==> config.mk <==
export PLATFORM = ihp-sg13g2
export DESIGN_NAME = alu_ex_stage
export DESIGN_NICKNAME = d
export VERILOG_FILES = /design/src/rtl/alu_ex_stage_pkg.sv /design/src/rtl/alu_ex_payload_pack.sv /design/src/rtl/alu_ex_stage.sv
export SDC_FILE = /design/constraint.sdc
export NUM_CORES = 1
export LEC_CHECK = 0
export BUFFER_PORTS_ARGS = -buffer_cell sg13g2_buf_4
export CAP_MARGIN = 20
export CORE_MARGIN = 17
export CORE_UTILIZATION = 45
export DETAILED_ROUTE_END_ITERATION = 16
export GPL_TIMING_DRIVEN = 0
export PLACE_DENSITY = 0.78
export REMOVE_ABC_BUFFERS = 1
export SETUP_SLACK_MARGIN = 0.3
export SYNTH_ARGS = -nofsm -noshare
export SYNTH_HDL_FRONTEND = slang
export SYNTH_SLANG_ARGS = --single-unit
==> constraint.sdc <==
create_clock -name clk_i -period 1 [get_ports clk_i]
set_input_delay 0.1 -clock clk_i [delete_from_list [all_inputs] [get_ports clk_i]]
set_output_delay 0.1 -clock clk_i [all_outputs]
set_load 0.01 [all_outputs]
==> src/rtl/alu_ex_stage_pkg.sv <==
// Shared types for the EX/MEM stage: ALU op codes, the captured payload and
// the skid-buffer occupancy states.
package alu_ex_stage_pkg;

    localparam int P_WIDTH = 32;
    localparam int P_RD_W  = 5;

    localparam logic [1:0] ALU_AND = 2'd0;
    localparam logic [1:0] ALU_OR  = 2'd1;
    localparam logic [1:0] ALU_ADD = 2'd2;
    localparam logic [1:0] ALU_CMP = 2'd3;

    typedef struct packed {
        logic [P_WIDTH-1:0] result;
        logic               zero;
        logic               cout;
        logic [P_RD_W-1:0]  rd;
        logic               reg_write;
        logic               mem_read;
        logic               mem_write;
        logic               branch_taken;
        logic               ovf_exc;
    } ex_payload_t;

    typedef enum logic [1:0] {
        ST_EMPTY = 2'd0,
        ST_ONE   = 2'd1,
        ST_TWO   = 2'd2
    } skid_state_t;

endpackage

==> src/rtl/alu_ex_payload_pack.sv <==
// Combinational derivation of the stage payload from raw ALU outputs and
// forwarded control fields.
module alu_ex_payload_pack
    import alu_ex_stage_pkg::*;
(
    input  logic [P_WIDTH-1:0] alu_result_i,
    input  logic               alu_zero_i,
    input  logic               alu_cout_i,
    input  logic               alu_ovf_i,
    input  logic [1:0]         alu_op_i,
    input  logic               ovf_trap_en_i,
    input  logic [P_RD_W-1:0]  rd_i,
    input  logic               reg_write_i,
    input  logic               mem_read_i,
    input  logic               mem_write_i,
    input  logic               branch_i,
    output ex_payload_t        payload_o
);

    logic ovf_exc;
    logic is_add;

    assign is_add  = (alu_op_i == ALU_ADD);
    assign ovf_exc = alu_ovf_i & ovf_trap_en_i & is_add;

    always_comb begin
        payload_o              = '0;
        payload_o.result       = alu_result_i;
        payload_o.zero         = alu_zero_i;
        // Carry is only meaningful for arithmetic ops
        payload_o.cout         = alu_cout_i & is_add;
        payload_o.rd           = rd_i;
        payload_o.reg_write    = reg_write_i & ~ovf_exc;
        payload_o.mem_read     = mem_read_i;
        payload_o.mem_write    = mem_write_i & ~ovf_exc;
        payload_o.branch_taken = branch_i &
                                 ((alu_op_i == ALU_CMP) ? alu_result_i[0] : alu_zero_i);
        payload_o.ovf_exc      = ovf_exc;
    end

endmodule

==> src/rtl/alu_ex_stage.sv <==
// EX/MEM pipeline stage: captures ALU payload behind a 2-entry skid buffer
// with a registered ready, and counts trapping overflows.
module alu_ex_stage
    import alu_ex_stage_pkg::*;
#(
    parameter int WIDTH = P_WIDTH,
    parameter int RD_W  = P_RD_W,
    parameter int CNT_W = 16
) (
    input  logic             clk_i,
    input  logic             rst_n,
    input  logic             flush_i,
    input  logic             in_valid_i,
    output logic             in_ready_o,
    input  logic [WIDTH-1:0] alu_result_i,
    input  logic             alu_zero_i,
    input  logic             alu_cout_i,
    input  logic             alu_ovf_i,
    input  logic [1:0]       alu_op_i,
    input  logic             ovf_trap_en_i,
    input  logic [RD_W-1:0]  rd_i,
    input  logic             reg_write_i,
    input  logic             mem_read_i,
    input  logic             mem_write_i,
    input  logic             branch_i,
    output logic             out_valid_o,
    input  logic             out_ready_i,
    output logic [WIDTH-1:0] result_o,
    output logic             zero_o,
    output logic             cout_o,
    output logic [RD_W-1:0]  rd_o,
    output logic             reg_write_o,
    output logic             mem_read_o,
    output logic             mem_write_o,
    output logic             branch_taken_o,
    output logic             ovf_exc_o,
    output logic [CNT_W-1:0] ovf_count_o
);

    ex_payload_t  pay_in;
    ex_payload_t  main_q, main_d;
    ex_payload_t  skid_q, skid_d;
    skid_state_t  state_q, state_d;
    logic         in_ready_q;
    logic [CNT_W-1:0] cnt_q, cnt_d;
    logic         accept;
    logic         consume;

    alu_ex_payload_pack u_pack (
        .alu_result_i  (alu_result_i),
        .alu_zero_i    (alu_zero_i),
        .alu_cout_i    (alu_cout_i),
        .alu_ovf_i     (alu_ovf_i),
        .alu_op_i      (alu_op_i),
        .ovf_trap_en_i (ovf_trap_en_i),
        .rd_i          (rd_i),
        .reg_write_i   (reg_write_i),
        .mem_read_i    (mem_read_i),
        .mem_write_i   (mem_write_i),
        .branch_i      (branch_i),
        .payload_o     (pay_in)
    );

    assign out_valid_o = (state_q != ST_EMPTY);
    assign accept      = in_valid_i & in_ready_q;
    assign consume     = out_valid_o & out_ready_i;

    always_comb begin
        state_d = state_q;
        main_d  = main_q;
        skid_d  = skid_q;
        cnt_d   = cnt_q;
        if (flush_i) begin
            state_d = ST_EMPTY;
            main_d  = '0;
            skid_d  = '0;
        end else begin
            if (accept && pay_in.ovf_exc && (cnt_q != {CNT_W{1'b1}}))
                cnt_d = cnt_q + 1'b1;
            case (state_q)
                ST_EMPTY: if (accept) begin
                    main_d  = pay_in;
                    state_d = ST_ONE;
                end
                ST_ONE: begin
                    if (accept && !consume) begin
                        skid_d  = pay_in;
                        state_d = ST_TWO;
                    end else if (accept && consume) begin
                        main_d  = pay_in;
                    end else if (consume) begin
                        state_d = ST_EMPTY;
                    end
                end
                ST_TWO: if (consume) begin
                    main_d  = skid_q;
                    state_d = ST_ONE;
                end
                default: state_d = ST_EMPTY;
            endcase
        end
    end

    always_ff @(posedge clk_i or negedge rst_n) begin
        if (!rst_n) begin
            state_q    <= ST_EMPTY;
            main_q     <= '0;
            skid_q     <= '0;
            in_ready_q <= 1'b1;
            cnt_q      <= '0;
        end else begin
            state_q    <= state_d;
            main_q     <= main_d;
            skid_q     <= skid_d;
            in_ready_q <= (state_d != ST_TWO);
            cnt_q      <= cnt_d;
        end
    end

    assign in_ready_o     = in_ready_q;
    assign result_o       = main_q.result;
    assign zero_o         = main_q.zero;
    assign cout_o         = main_q.cout;
    assign rd_o           = main_q.rd;
    assign reg_write_o    = main_q.reg_write;
    assign mem_read_o     = main_q.mem_read;
    assign mem_write_o    = main_q.mem_write;
    assign branch_taken_o = main_q.branch_taken;
    assign ovf_exc_o      = main_q.ovf_exc;
    assign ovf_count_o    = cnt_q;

endmodule

==> Word level (Yosys, flattened, before mapping) <==
Index checks and enable logic that the tools add are counted.
{ "word_totals": {"register_bits": 107, "output_inout_bits": 62, "input_bits": 52, "word_cells": 72} }
{ "op_classes": {"muxes": 17, "n_reduce_logical": 13, "n_addsub": 1, "eq_ne": 10, "bitwise": 10} }
{ "op_table": {"columns": ["operator", "n"], "rows": [
  ["$mux W44", 8],
  ["$pmux W44 S3", 1],
  ["$add A16 B1 Y16 const B", 1],
  ["$ne A16 B16 Y1 const B", 1],
  ["$mux W2", 6],
  ["$ne A3 B3 Y1 const B", 4],
  ["$and A1 B1 Y1", 8],
  ["$eq A2 B2 Y1 const B", 3],
  ["$pmux W2 S3", 1],
  ["$reduce_bool A2 Y1", 3],
  ["$reduce_and A5 Y1", 1],
  ["$logic_and A1 B1 Y1", 4],
  ["$reduce_and A2 Y1", 2],
  ["$reduce_bool A4 Y1", 1],
  ["$eq A2 B1 Y1 const B", 1],
  ["$logic_not A2 Y1", 1],
  ["$ne A2 B2 Y1 const B", 1],
  ["$not A1 Y1", 2],
  ["$logic_not A1 Y1", 1],
  ["$mux W1", 1]
]} }

==> Logic depth before layout (Yosys ltp) <==
Gate-level depths: netlist of the first run.
{ "depth": {"depth_word": 8, "ltp_mapped": 8, "depth_no_buf": 5} }

==> Cells and area by module <==
Synthesis of the first run repeated with hierarchy kept, for this count alone.
{ "hier_totals": {"hier_cells": 634, "area_unflattened_um2": 10055.3} }
{ "modules_own_cells": {"columns": ["module", "seq_area_each_um2", "instances", "area_per_inst_um2", "cells_each"], "rows": [
  ["alu_ex_stage", 5241.8, 1, 9659.8, 582],
  ["alu_ex_payload_pack", 0.0, 1, 395.5, 52]
]} }

==> Least setup slack after synthesis of the first run <==
No wires, ideal clock.
{ "synth_timing": {"path_type": "register to register", "start": "register cnt_q[9], in the netlist ovf_count_o[9]", "end": "register cnt_q[14], in the netlist ovf_count_o[14]", "t_arrival_ns": 0.983, "required_ns": 0.881, "synth_period_minus_slack_ns": 1.102, "n_path_buf": 2, "path_stages_with_launch": 7, "slack_ns": -0.102, "setup_time_ns": 0.119, "path_cell_list": "dfrbpq_1 and4_1 buf_2 and3_1 buf_1 nand4_1 mux2_1"} }
{ "synth_via": {"elab_chain_cells": 3, "word_cells_on_any_way": 4, "classes_between": "1 x add/sub; 1 x eq/ne; 2 x reduce/logical"} }
{ "synth_rtl": {"columns": ["element", "line_no", "text"], "rows": [
  ["from (decl)", "alu_ex_stage.sv:45", "logic [CNT_W-1:0] cnt_q, cnt_d;"],
  ["from (signal assigned)", "alu_ex_stage.sv:116", "cnt_q <= cnt_d;"],
  ["parallel branches: the longest is 3 deep, another holds $add A16 B1 Y16", null, null]
]} }
Several ways; the timed one is not identified.
A chain may end at the register's enable or synchronous reset.

==> Worst setup path after layout of the first run <==
{ "layout_timing": {"start": "register state_q[1]", "end": "register main_q, in the netlist result_o[7]"} }
{ "layout_via": {"elab_chain_cells": 6, "word_cells_on_any_way": 16, "classes_between": "6 x eq/ne; 2 x mux; 1 x bitwise; 7 x reduce/logical"} }
{ "layout_rtl": {"columns": ["element", "line_no", "text"], "rows": [
  ["from (decl)", "alu_ex_stage.sv:43", "skid_state_t state_q, state_d;"],
  ["from (signal assigned)", "alu_ex_stage.sv:112", "state_q <= state_d;"],
  ["$reduce_bool A2 Y1", "alu_ex_stage.sv:64", "assign out_valid_o = (state_q != ST_EMPTY);"],
  ["$and A1 B1 Y1", "alu_ex_stage.sv:66", "assign consume = out_valid_o & out_ready_i;"],
  ["$logic_not A1 Y1", "alu_ex_stage.sv:86", "if (accept && !consume) begin"],
  ["$logic_and A1 B1 Y1", "alu_ex_stage.sv:86", null],
  ["$ne A3 B3 Y1 (no line)", null, null],
  ["$reduce_and A5 Y1 (no line)", null, null],
  ["to (signal assigned)", "alu_ex_stage.sv:113", "main_q <= main_d;"],
  ["to (decl)", "alu_ex_stage.sv:41", "ex_payload_t main_q, main_d;"]
]} }
Several ways; a longest one is shown, not always the timed one.

==> results.md, run 1 <==
Status:
- The flow ran to the end, but the final reports show violations.
- The checks that failed: fanout limit, setup timing.

Placed design:
- Detailed placement finished with a half-perimeter wire length of 18,200 µm.
- Port buffering added approximately 110 buffers.
- In this run the cell area measured after placement is approximately 0.012 mm².
- At the end of routability-driven placement, the weighted congestion stood at between 0.5 and 0.6.
- The total instance count after detailed placement is 731.

Worst setup path:
- Data on the critical path is required at its endpoint by about 1.2 ns.
- Data on the critical path arrives at its endpoint at 1.62 ns.
- Walking the worst path, the cells encountered are buf_8 -> buf_16 -> nor2b_2 -> buf_8 -> buf_16 -> a22oi_1 -> buf_4 -> buf_16 -> buf_16 -> a221oi_1 -> nor3_1.
- Grouping stages by cell kind, the critical path spends the most delay in buffers and inverters.
- In this run the worst path has a maximum fanout of 8.
- The element type at the critical path end is a flip-flop.
- The critical path's largest stage delay is ~0.22 ns.
- The cell occurring most often along the worst timing path is sg13g2_buf_16.
- Together, buffers and inverters on the worst path number 7.
- The category of the critical setup timing path is flip-flop to flip-flop.
- The startpoint type of the worst setup path is a flip-flop.
- The slowest stage of the critical path is the sg13g2_a221oi_1 cell.

Timing:
- Subtracting the final worst setup slack from the clock period gives 1.45 ns.
- Setup slack on the critical path of the routed design comes to -0.449 ns.
- The number of endpoints failing setup at the final stage is 108.
- The sum of negative setup slack is -27.88 ns.
- Setup repair after global routing could not meet its margin everywhere.
- The max-fanout violation count is 1.
- For the final database, setup skew stands at 0.00764 ns.
- At the pin with the least slew margin, the transition time is 0.270 ns.
- Of the available clock period, the critical path in the final layout requires 1.45.
- Headroom to the max-slew limit came out at 0.893.
- The final count of hold timing violations is 0.
- The number of max-slew violations in the final report was 0.
- Derived from the worst setup path, the maximum achievable clock frequency is 0.690 GHz.

Final layout:
- Summing all flip-flop and latch instances after layout gives between 0.005 and 0.006 mm².
- The area growth from synthesis to layout is 67.7%.
- The share of post-route cells with drive strength above 1 is 0.464.
- The finished layout holds approximately 900 standard cells, fillers aside.
- The number of fillers in the final layout is 730.
- Measured on the finished design, the core utilization comes to 0.775.
- The repair_antennas step left the layout with diodes totalling 0.
- In the final design database the tool counted 946 nets.
- The multi-input combinational cells in the finished layout cover a total of 0.00447 mm².
- The design area is ~0.016 mm².

Drt:
- Before antenna repair, the detailed router went through 4 iterations.
- For this block, the initial DRC count from the detailed router was 580.
- The wire length per cell is roughly 34 µm.
- The count of nets left with antenna violations once routing finished came out at 0.
- The ratio of routed vias to standard cells is about 6.8.
- After detailed routing, the number of remaining DRC violations is 0.
- The routed wire length is 30,900 µm.
- The via count is around 6,100.

Power:
- The maximum vdd ir drop is ~9.0 mV.
- The power density of the placed cells is 731 mW/mm².
- The leakage power summed over all cells is ~500 nW.
- The sum of internal, switching and leakage power is 0.0119 W.

Yosys:
- The total standard cell area after synthesis is 0.00971 mm².
- The cell count after synthesis is roughly 580.
- The number of storage elements in the synthesis netlist is about 110.
- The count of warnings emitted by yosys is 1.
- The mean area per synthesized cell is 16.7 µm².
- For this run, the register share of the synthesized area comes to 0.540.
- The count of cell types in the netlist is 29.

Clock network:
- The maximum level of the CTS H-tree is 4.
- The clock root buffer master is sg13g2_buf_8.
- In this run, CTS created clock tree buffers numbering 17.
- The clock passes through at most 2 buffers.
- The latest clock arrival within the worst-skew pair is roughly 0.3 ns.
- The number of sinks driven by the clock tree is between 100 and 150.
- After clock tree synthesis, the clock-pin slew on the worst setup and hold paths is roughly 0.03 ns.
- TritonCTS built the clock tree.

Floorplan:
- The initial standard-cell utilization of the core is 0.462.
- The horizontal die dimension is ~180 µm.
- The floorplan step defined a core boundary enclosing ~0.021 mm².
- The total number of placement rows is 38.
- The number of top-level design ports is approximately 110.
- The die boundary height is roughly 180 µm.
- The die covers 0.0327 mm².
- For this floorplan the total number of well-tap instances is 0.

Global routing:
- The aggregate global routing overflow is 0.
- The global routing usage summed across all routing layers is 0.111.
- The first global-routing pass estimated between 40,000 and 50,000 µm of wire.
- The initial antenna violation count is 0.
- The largest net degree at the start of global routing is 17.
- The via count of the first global-routing pass is approximately 5,700.

Worst hold path:
- The type of the worst min-delay path is input port to flip-flop.

Flow run:
- Max-cap violations in this run came to 0.
-- worst paths after layout --
check | start | slack (ns) | endpoint | cells after the start
setup / recovery | state_q[1] | -0.45 | result_o[7] | 11
hold reg to reg | skid_q[21] | 0.29 | skid_q[21] | 2
setup reg to reg | state_q[1] | -0.45 | result_o[7] | 11
min in group asynchronous | rst_n | 0.17 | skid_q[31] | 2
hold / removal | alu_result_i[0] | 0.11 | result_o[0] | 4
max in group asynchronous | rst_n | 0.33 | ovf_count_o[7] | 4
-- layout by cell type, fill, tap and decap left out, types with 4 or more instances in the layout --
cell type	instances
sg13g2_nor3_1	87
sg13g2_nand4_1	13
sg13g2_dfrbpq_2	59
sg13g2_mux2_1	7
sg13g2_and2_1	6
sg13g2_nor2b_1	43
sg13g2_buf_2	30
sg13g2_a21oi_2	38
sg13g2_a21oi_1	10
sg13g2_buf_16	37
sg13g2_nand3_1	11
sg13g2_buf_1	103
sg13g2_nand2_1	24
sg13g2_dlygate4sd3_1	43
sg13g2_buf_8	79
sg13g2_dfrbpq_1	48
sg13g2_inv_1	11
sg13g2_buf_4	77
sg13g2_o21ai_1	8
sg13g2_nand2_2	73
sg13g2_a221oi_1	46
sg13g2_nand2b_1	4
sg13g2_nor2_2	4
-- Yosys cell counts --
| library cell | number | area (µm²) |
|---|---|---|
| sg13g2_o21ai_1 | 8 | 72.6 |
| sg13g2_nor4_2 | 1 | 21.8 |
| sg13g2_and4_1 | 3 | 43.5 |
| sg13g2_buf_1 | 34 | 247 |
| sg13g2_and3_1 | 4 | 50.8 |
| sg13g2_nand2b_1 | 4 | 36.3 |
| sg13g2_or4_2 | 1 | 16.3 |
| sg13g2_nand2_1 | 97 | 704 |
| sg13g2_dfrbpq_1 | 107 | 5240 |
| sg13g2_buf_8 | 1 | 23.6 |
| sg13g2_a221oi_1 | 46 | 668 |
| sg13g2_a21oi_1 | 48 | 435 |
| sg13g2_inv_1 | 10 | 54.4 |
| sg13g2_buf_2 | 22 | 200 |
| sg13g2_nand4_1 | 13 | 142 |
| sg13g2_and2_1 | 7 | 63.5 |
| sg13g2_buf_4 | 1 | 14.5 |
| sg13g2_nor2_1 | 7 | 50.8 |
| sg13g2_mux2_1 | 7 | 127 |
| sg13g2_nand2b_2 | 2 | 29.0 |
| sg13g2_or2_1 | 2 | 18.1 |
| sg13g2_nor2b_1 | 44 | 399 |
| sg13g2_a22oi_1 | 2 | 21.7 |
| sg13g2_nand3b_1 | 3 | 38.1 |
| sg13g2_nor3_1 | 90 | 816 |
| sg13g2_xnor2_1 | 3 | 43.5 |
| sg13g2_nor4_1 | 2 | 21.8 |
| sg13g2_nand3_1 | 11 | 99.8 |
| sg13g2_a21o_1 | 1 | 12.7 |
-- through the flow --
stage	hold WS [ns]	setup WS [ns]
after global routing	0.103	-0.484
after global placement	0.273	-4.60
after detailed placement	0.277	-1.17
final	0.109	-0.449
after floorplan	0.153	-2.66
after CTS	0.0517	-0.303
-- power by group --
part	switching [W]	internal [W]	total (W)
clock	0.00131	0.00241	0.00372
sequential	0.000147	0.00614	0.00629
combinational	0.000786	0.00111	0.00190
total	0.00224	0.00966	0.0119
-- layer usage --
layer	wire length [µm]	global-route usage	vias to the layer above
Metal1	-	-	2793
Metal5	1	0	-
Metal4	2860	0.0104	2
Metal3	11600	0.157	419
Metal2	16500	0.293	2904
-- sequential cells by signal, summed over array words and instances, names as in the netlist --
register / flops
skid_q: 44
result_o: 32
ovf_count_o: 16
rd_o: 5
state_q: 2
branch_taken_o: 1
cout_o: 1
in_ready_o: 1
mem_read_o: 1
mem_write_o: 1
ovf_exc_o: 1
reg_write_o: 1
zero_o: 1
-- worst register-to-register path, stage by stage, from the launching register on --
cell,delay [ns]
sg13g2_dfrbpq_2,0.19
sg13g2_buf_8,0.08
sg13g2_buf_16,0.07
sg13g2_nor2b_2,0.13
sg13g2_buf_8,0.11
sg13g2_buf_16,0.07
sg13g2_a22oi_1,0.07
sg13g2_buf_4,0.12
sg13g2_buf_16,0.09
sg13g2_buf_16,0.08
sg13g2_a221oi_1,0.22
sg13g2_nor3_1,0.11
-- logic make-up after synthesis --
kind of cell | count (synthesis) | synth area share
flip-flops | 107 | 0.540
XOR/XNOR | 3 | 0.00448
AND/OR/NAND/NOR | 291 | 0.263
multiplexers | 7 | 0.0131
buffers and inverters | 68 | 0.0555
AO/OA/AOI/OAI | 105 | 0.125
-- what timing repair did --
action,CTS,global route
pin swaps,72,67
setup endpoints to repair,181,193
setup buffers,63,38
resized for setup,263,163
cloned,0,0
hold buffers,43,0
hold endpoints to repair,44,0
-- cell type report --
type                       count  share of cell area
clock buffer                  17              0.0460
multi-input combinational    406               0.274
sequential                   107               0.328
clock inverter                 5             0.00167
inverter                      10             0.00401
timing repair buffer         352               0.346
Note: power is estimated with default switching activity, not from simulation.
==> inputs of run 2 (changes only) <==
Settings changed: CORE_ASPECT_RATIO set to 0.9, CTS_CLUSTER_SIZE set to 5.
==> results.md, run 2 (synthesized netlist as in run 1, its figures left out) <==
Power:
- After layout, the design draws a total of 0.0118 W.
- The leakage power summed over all cells is about 520 nW.
- Power spread over the standard cell area amounts to ~750 mW/mm².
- The maximum vdd ir drop is 22.4 mV.

Drt:
- The first detailed-routing pass ran for 5 iterations.
- The number of routed nets with antenna violations is 0.
- The ratio of routed vias to standard cells is 6.73.
- The wire length per cell is ~32 µm.
- The via count is 6,039.
- For this run, design rule violations remaining after detail routing come to 0.
- The detailed router finished its first iteration with between 500 and 600 violations.
- The routed wire length is 28,800 µm.

Timing:
- The number of endpoints failing setup at the final stage is 107.
- The transition time at the pin with the least slew margin is around 0.27 ns.
- The max-fanout violation count is 1.
- The number of max-slew violations in the final report was 0.
- The final worst clock skew is between 0.007 and 0.008 ns.
- Setup slack on the critical path of the routed design comes to -0.361 ns.
- In the finished design, the share of the clock period the worst path needs comes to 1.36.
- Setup repair after global routing could not meet its margin everywhere.
- The max-slew headroom at the worst pin is 0.893.
- The shortest clock period the worst path allows after layout is between 1 and 1.5 ns.
- The final count of hold timing violations came to 0.
- The maximum achievable frequency is 0.735 GHz.

Final layout:
- The most common cell after layout, fill and taps aside is sg13g2_buf_1.
- For this run, the number of standard cells in the final layout without fillers is roughly 900.
- The layout net count is approximately 950.
- Of the cells placed in the final design, the portion with a size suffix greater than 1 is 0.391.
- In the layout the commonest cells are sg13g2_buf_1 (102), sg13g2_nor3_1 (89), sg13g2_buf_4 (85), sg13g2_buf_8 (73), sg13g2_nand2_1 (67).
- The register with the most flip-flops in the layout has between 40 and 50 of them.
- The diode insertion count for antenna repair is 0.
- Compared with the post-synthesis result, the final layout area differs by 63.2%.
- Ranked by flip-flop count, first place goes to skid_q.
- Fill cells in the final layout number about 770.

Global routing:
- In the global route stage, Metal3 resource usage came out at 0.157.
- The first global-routing pass estimated ~41,000 µm of wire.
- The largest net degree at the start of global routing is 17.
- The aggregate global routing overflow is 0.
- In the global route stage, Metal2 resource usage came out at 0.283.
- The highest-utilization routing layer at the global route stage is Metal2.
- The via count of the first global-routing pass was between 5,000 and 6,000.
- The initial antenna violation count is 0.
- For this run, global-route usage on Metal4 was measured as 0.00999.
- For this run, the total global-route usage over all layers was measured as 0.108.

Worst setup path:
- The critical path goes through buf_8 -> buf_16 -> nor2b_2 -> buf_8 -> buf_16 -> a22oi_1 -> buf_8 -> buf_16 -> buf_16 -> a221oi_1 -> nor3_1.
- STA classifies the critical path endpoint as a flip-flop.
- The worst setup path is launched from a flip-flop.
- The cell occurring most often along the worst timing path is sg13g2_buf_16.
- The data required time at the worst endpoint is 1.16 ns.
- By startpoint and endpoint, the worst setup path is classified as flip-flop to flip-flop.
- The worst setup path endpoint is result_o[2].
- The slowest library cell on the worst path is sg13g2_dfrbpq_1.
- Along the worst path, the maximum fanout reaches 8.
- The startpoint of the worst register-to-register path is state_q[1].
- For this run, the slowest stage of the critical path takes between 0.15 and 0.2 ns.
- Data arrives at the worst endpoint at roughly 1.5 ns.
- The launching element of the worst setup path is state_q[1].
- In this run the critical register-to-register path is captured at result_o[2].
- The flop-to-flop setup slack is -0.36 ns.
- Measured in cells, the most critical reg-to-reg path has a length of 11.

Floorplan:
- From left edge to right edge, the die measures between 150 and 200 µm.
- Row generation in the floorplan step produced 36 rows.
- Across the placement rows, the number of tap cells is 0.
- For this configuration, the core starts out at a cell density of 0.462.
- The core area is about 0.021 mm².
- The area of the die is between 0.03 and 0.04 mm².
- From bottom edge to top edge, the die measures approximately 170 µm.
- The number of top-level design ports is approximately 110.

Placed design:
- Summed over all nets, the half-perimeter wirelength after detailed placement is between 15,000 and 20,000 µm.
- At the placement stage, the worst setup path has a slack of -1.18 ns.
- The port buffer count is approximately 110.
- At the end of routability-driven placement, the weighted congestion stood at 0.526.
- Counting tap cells, the placed design contains a total of 730 instances.

Clock network:
- The clock root buffer master is sg13g2_buf_8.
- The number of buffers on the longest clock path is 2.
- The later pin in the worst-skew pair is clocked with a latency of approximately 0.3 ns.
- After clock tree synthesis, the clock-pin slew on the worst setup and hold paths is ~0.030 ns.
- TritonCTS built the clock tree.
- The total clock buffers created by CTS is 17.
- The number of sinks driven by the clock tree is between 100 and 150.
- The H-tree generated during clock tree synthesis spans 4 levels.

Status:
- The run finished, with violations left.
- The checks that failed: fanout limit, setup timing.

Flow run:
- The tool flagged a number of max-cap violations equal to 0.

Worst hold path:
- The worst hold path passes through 4 cells.
- The min-delay analysis places its worst path in the category input port to flip-flop.
## run 2: cell types whose count changed in the layout (fill, tap and decap cells not counted), moves of 3 or more
cell,before,now
sg13g2_nand2_2,73,30
sg13g2_buf_8,79,73
sg13g2_a21oi_2,38,25
sg13g2_nand2_1,24,67
sg13g2_buf_2,30,33
sg13g2_buf_16,37,33
sg13g2_a21oi_1,10,23
sg13g2_dfrbpq_2,59,54
sg13g2_buf_4,77,85
sg13g2_dfrbpq_1,48,53
## run 2: worst min-delay path by stage
stage	startpoint	to
floorplan	flush_i	skid_q[0]
global placement	out_ready_i	in_ready_o
detailed placement	alu_result_i[10]	skid_q[22]
CTS	alu_result_i[0]	result_o[0]
global route	alu_zero_i	zero_o
finish	alu_zero_i	zero_o
## run 2: area by class of cell
type / count / area (µm²) / share of cell area
clock buffer: 17 / 749 / 0.0473
clock inverter: 5 / 27.2 / 0.00172
inverter: 10 / 63.5 / 0.00401
multi-input combinational: 406 / 4230 / 0.267
sequential: 107 / 5340 / 0.337
timing repair buffer: 352 / 5450 / 0.343
## run 2: where the power goes
group          internal [W]  switching [W]
Combinational       0.00112       0.000762
Sequential          0.00613       0.000136
Clock               0.00241        0.00126
Total               0.00966        0.00216
## run 2: critical path, delay by kind of cell (launching register included)
kind,cells,cell delay [ns]
buffers and inverters,7,0.57
AND/OR/NAND/NOR,2,0.21
AO/OA/AOI/OAI,2,0.24
flip-flops,1,0.19
## run 2: what timing repair did
item | 4_1_cts | 5_1_grt
resized for setup | 218 | 127
endpoints found under the hold margin | 44 | 0
setup endpoints to repair | 188 | 207
hold buffers | 43 | 0
setup buffers | 60 | 42
pin swaps | 47 | 47
cloned | 0 | 0
## run 2: per-layer routing
layer / vias up / routed length, µm
Metal2: 2840 / 14900
Metal5: - / 57
Metal1: 2790 / -
Metal3: 398 / 11500
Metal4: 11 / 2320
## run 2: through the flow
step	TNS, ns	cell area [µm²]	hold WS [ns]	util
after floorplan	-182.51	9230	0.153	-
after global placement	-337.27	10900	0.270	0.517
after detailed placement	-79.39	11600	0.277	0.549
after CTS	-20.88	14600	0.0652	0.696
after global routing	-32.85	15900	0.0756	0.754
final	-26.09	15900	0.0907	0.754
==> inputs of run 3 (changes only) <==
Settings changed: SKIP_CTS_REPAIR_TIMING set to 1.
==> results.md, run 3 (synthesized netlist as in run 1, its figures left out) <==
Placed design:
- The total instance count after detailed placement is 730.
- Buffers placed on the I/O ports in this run total 113.
- The estimated wirelength of the detail-placed design is around 18,000 µm.
- The routability congestion estimate is 0.526.

Final layout:
- The most common cell after layout, fill and taps aside is sg13g2_buf_1.
- The register ranked first by flip-flop count is skid_q.
- The register with the most flip-flops in the layout has 44 of them.
- 0 antenna diodes ended up in the layout.
- The count of cells in the finished layout, fillers not included, comes to ~890.
- The layout net count is between 900 and 1,000.
- At the end of the flow the core is filled with cells to 0.736.
- The share of post-route cells with drive strength above 1 is 0.394.
- In the layout the commonest cells are sg13g2_buf_1 (97), sg13g2_nor3_1 (89), sg13g2_buf_4 (86), sg13g2_nand2_1 (65), sg13g2_buf_8 (65).
- Relative to the synthesized area, the layout overhead comes to 59.3%.

Flow run:
- Across the run, the number of max-cap violations was 0.

Clock network:
- In this run, CTS created clock tree buffers numbering 17.
- The clock-pin slew of the registers on the worst-case setup and hold paths is roughly 0.03 ns.
- The number of buffers on the longest clock path is 2.
- The clock root buffer master is sg13g2_buf_8.
- The maximum level of the CTS H-tree is 4.
- At the later pin of the worst-skew pair, clock insertion delay measures ~0.30 ns.
- TritonCTS built the clock tree.
- The number of sinks driven by the clock tree is 107.

Timing:
- Counting I/O delays and the setup requirement, the final critical path takes between 1 and 1.5 ns.
- The worst slack on hold paths is approximately 0.084 ns.
- Based on the critical path, the design can be clocked at up to 0.730 GHz.
- The post-route fraction of the period consumed by the critical path is 1.37.
- The transition time at the pin with the least slew margin is ~0.26 ns.
- The final worst clock skew is between 0.003 and 0.004 ns.
- Setup repair after global routing could not meet its margin everywhere.
- The max-fanout violation count is 1.
- Setup slack on the critical path of the routed design comes to -0.370 ns.
- The final count of hold timing violations is 0.
- Headroom to the max-slew limit came out at 0.897.
- The number of max-slew violations in the final report is 0.
- The number of endpoints failing setup at the final stage is approximately 110.
- Adding up every negative setup slack in the final design gives -23.94 ns.

Worst setup path:
- The data arrival at the endpoint of the critical path is 1.54 ns.
- STA classifies the critical path startpoint as a flip-flop.
- For flop-to-flop paths, the worst setup slack is -0.37 ns.
- For the worst flop-to-flop path, the logic depth is 11.
- The family with the most delay on the worst path is buffers and inverters.
- In this design, the stage delay of the slowest critical-path cell is ~0.19 ns.
- The number of buffers and inverters on the critical path is 7.
- The highest fanout seen on the critical path is 6.
- The slowest library cell on the worst path is sg13g2_dfrbpq_1.
- The worst setup path is captured at a flip-flop.
- The category of the critical setup timing path is flip-flop to flip-flop.
- Data on the critical path is required at its endpoint by between 1 and 1.5 ns.
- The signal on the critical path passes through buf_8 -> buf_16 -> nor2b_2 -> buf_8 -> buf_16 -> a22oi_1 -> buf_8 -> buf_16 -> buf_4 -> a221oi_1 -> nor3_1.
- In this run the number of cells on the critical path is 11.

Floorplan:
- The initial utilization of the core area, before any placement, comes to 0.462.
- Measured along the y axis, the die boundary spans between 150 and 200 µm.
- The core area is 0.0210 mm².
- about 110 I/O pins were placed.
- The number of tap instances is 0.
- The total number of placement rows is 36.
- The die is 189 µm wide.
- The die covers 0.0327 mm².

Drt:
- Using the TritonRoute via totals, the vias-per-cell ratio works out to approximately 6.8.
- The wire length per cell is 32.1 µm.
- The length of the first detailed-routing pass in iterations is 5.
- In this run the remaining antenna-violating nets after routing total 0.
- The number of DRC markers in iteration 0 is about 750.
- The routed design has between 20,000 and 30,000 µm of wire.
- The via count is roughly 6,000.
- For this run, design rule violations remaining after detail routing come to 0.

Power:
- For this design the ratio of total power to cell area is between 700 and 800 mW/mm².
- Across the VDD grid, the largest voltage drop is 14.8 mV.
- The sum of internal, switching and leakage power is approximately 0.012 W.
- The leakage power summed over all cells is roughly 530 nW.

Worst hold path:
- The number of cells on the worst hold path is 4.
- In this run the worst hold path is classified as input port to flip-flop.

Global routing:
- In the global route stage, overall resource usage came out at 0.0966.
- The via count of the first global-routing pass was 5,095.
- The wire length of the first global-routing pass is between 30,000 and 40,000 µm.
- The total overflow left after global routing is 0.
- The initial antenna violation count is 0.
- The largest net degree at the start of global routing is 17.

Status:
- The run finished, with violations left.
- The final reports fail on fanout limit, setup timing.
run 3: worst paths after layout:
path	startpoint	to
max	state_q[1]	reg_write_o
min	alu_zero_i	zero_o
max reg2reg	state_q[1]	reg_write_o
min reg2reg	skid_q[36]	skid_q[36]
max in group asynchronous	rst_n	skid_q[33]
min in group asynchronous	rst_n	skid_q[36]
run 3: power by group:
group	switching, W	internal [W]
Clock	0.00128	0.00241
Sequential	0.000138	0.00614
Combinational	0.000738	0.00103
Total	0.00215	0.00958
run 3: stage by stage:
stage                     setup WS (ns)  cell area, µm²
final                            -0.370           15500
after global routing             -0.423           15500
after CTS                         -1.21           12300
after detailed placement          -1.18           11600
after global placement            -4.54           10900
after floorplan                   -2.66            9230
run 3: area by class of cell:
cell class,instances,area (µm²)
fillers,824,5560
flip-flops and latches,107,5340
repair buffers,340,5050
multi-input cells,406,4230
clock buffers,17,749
inverters,10,61.7
clock inverters,5,27.2
run 3: worst reg2reg max path, stage delays in order (launching register included):
cell and delay (ns):
sg13g2_dfrbpq_1 0.19, sg13g2_buf_8 0.08, sg13g2_buf_16 0.07, sg13g2_nor2b_2 0.13, sg13g2_buf_8 0.10, sg13g2_buf_16 0.07
sg13g2_a22oi_1 0.08, sg13g2_buf_8 0.12, sg13g2_buf_16 0.08, sg13g2_buf_4 0.08, sg13g2_a221oi_1 0.16, sg13g2_nor3_1 0.09
run 3: per-layer routing:
layer	GRT usage	vias to the layer above	routed length (µm)
Metal1	-	2775	-
Metal2	0.246	2821	14500
Metal3	0.150	392	11400
Metal4	0.00189	5	2550
Metal5	0	-	17
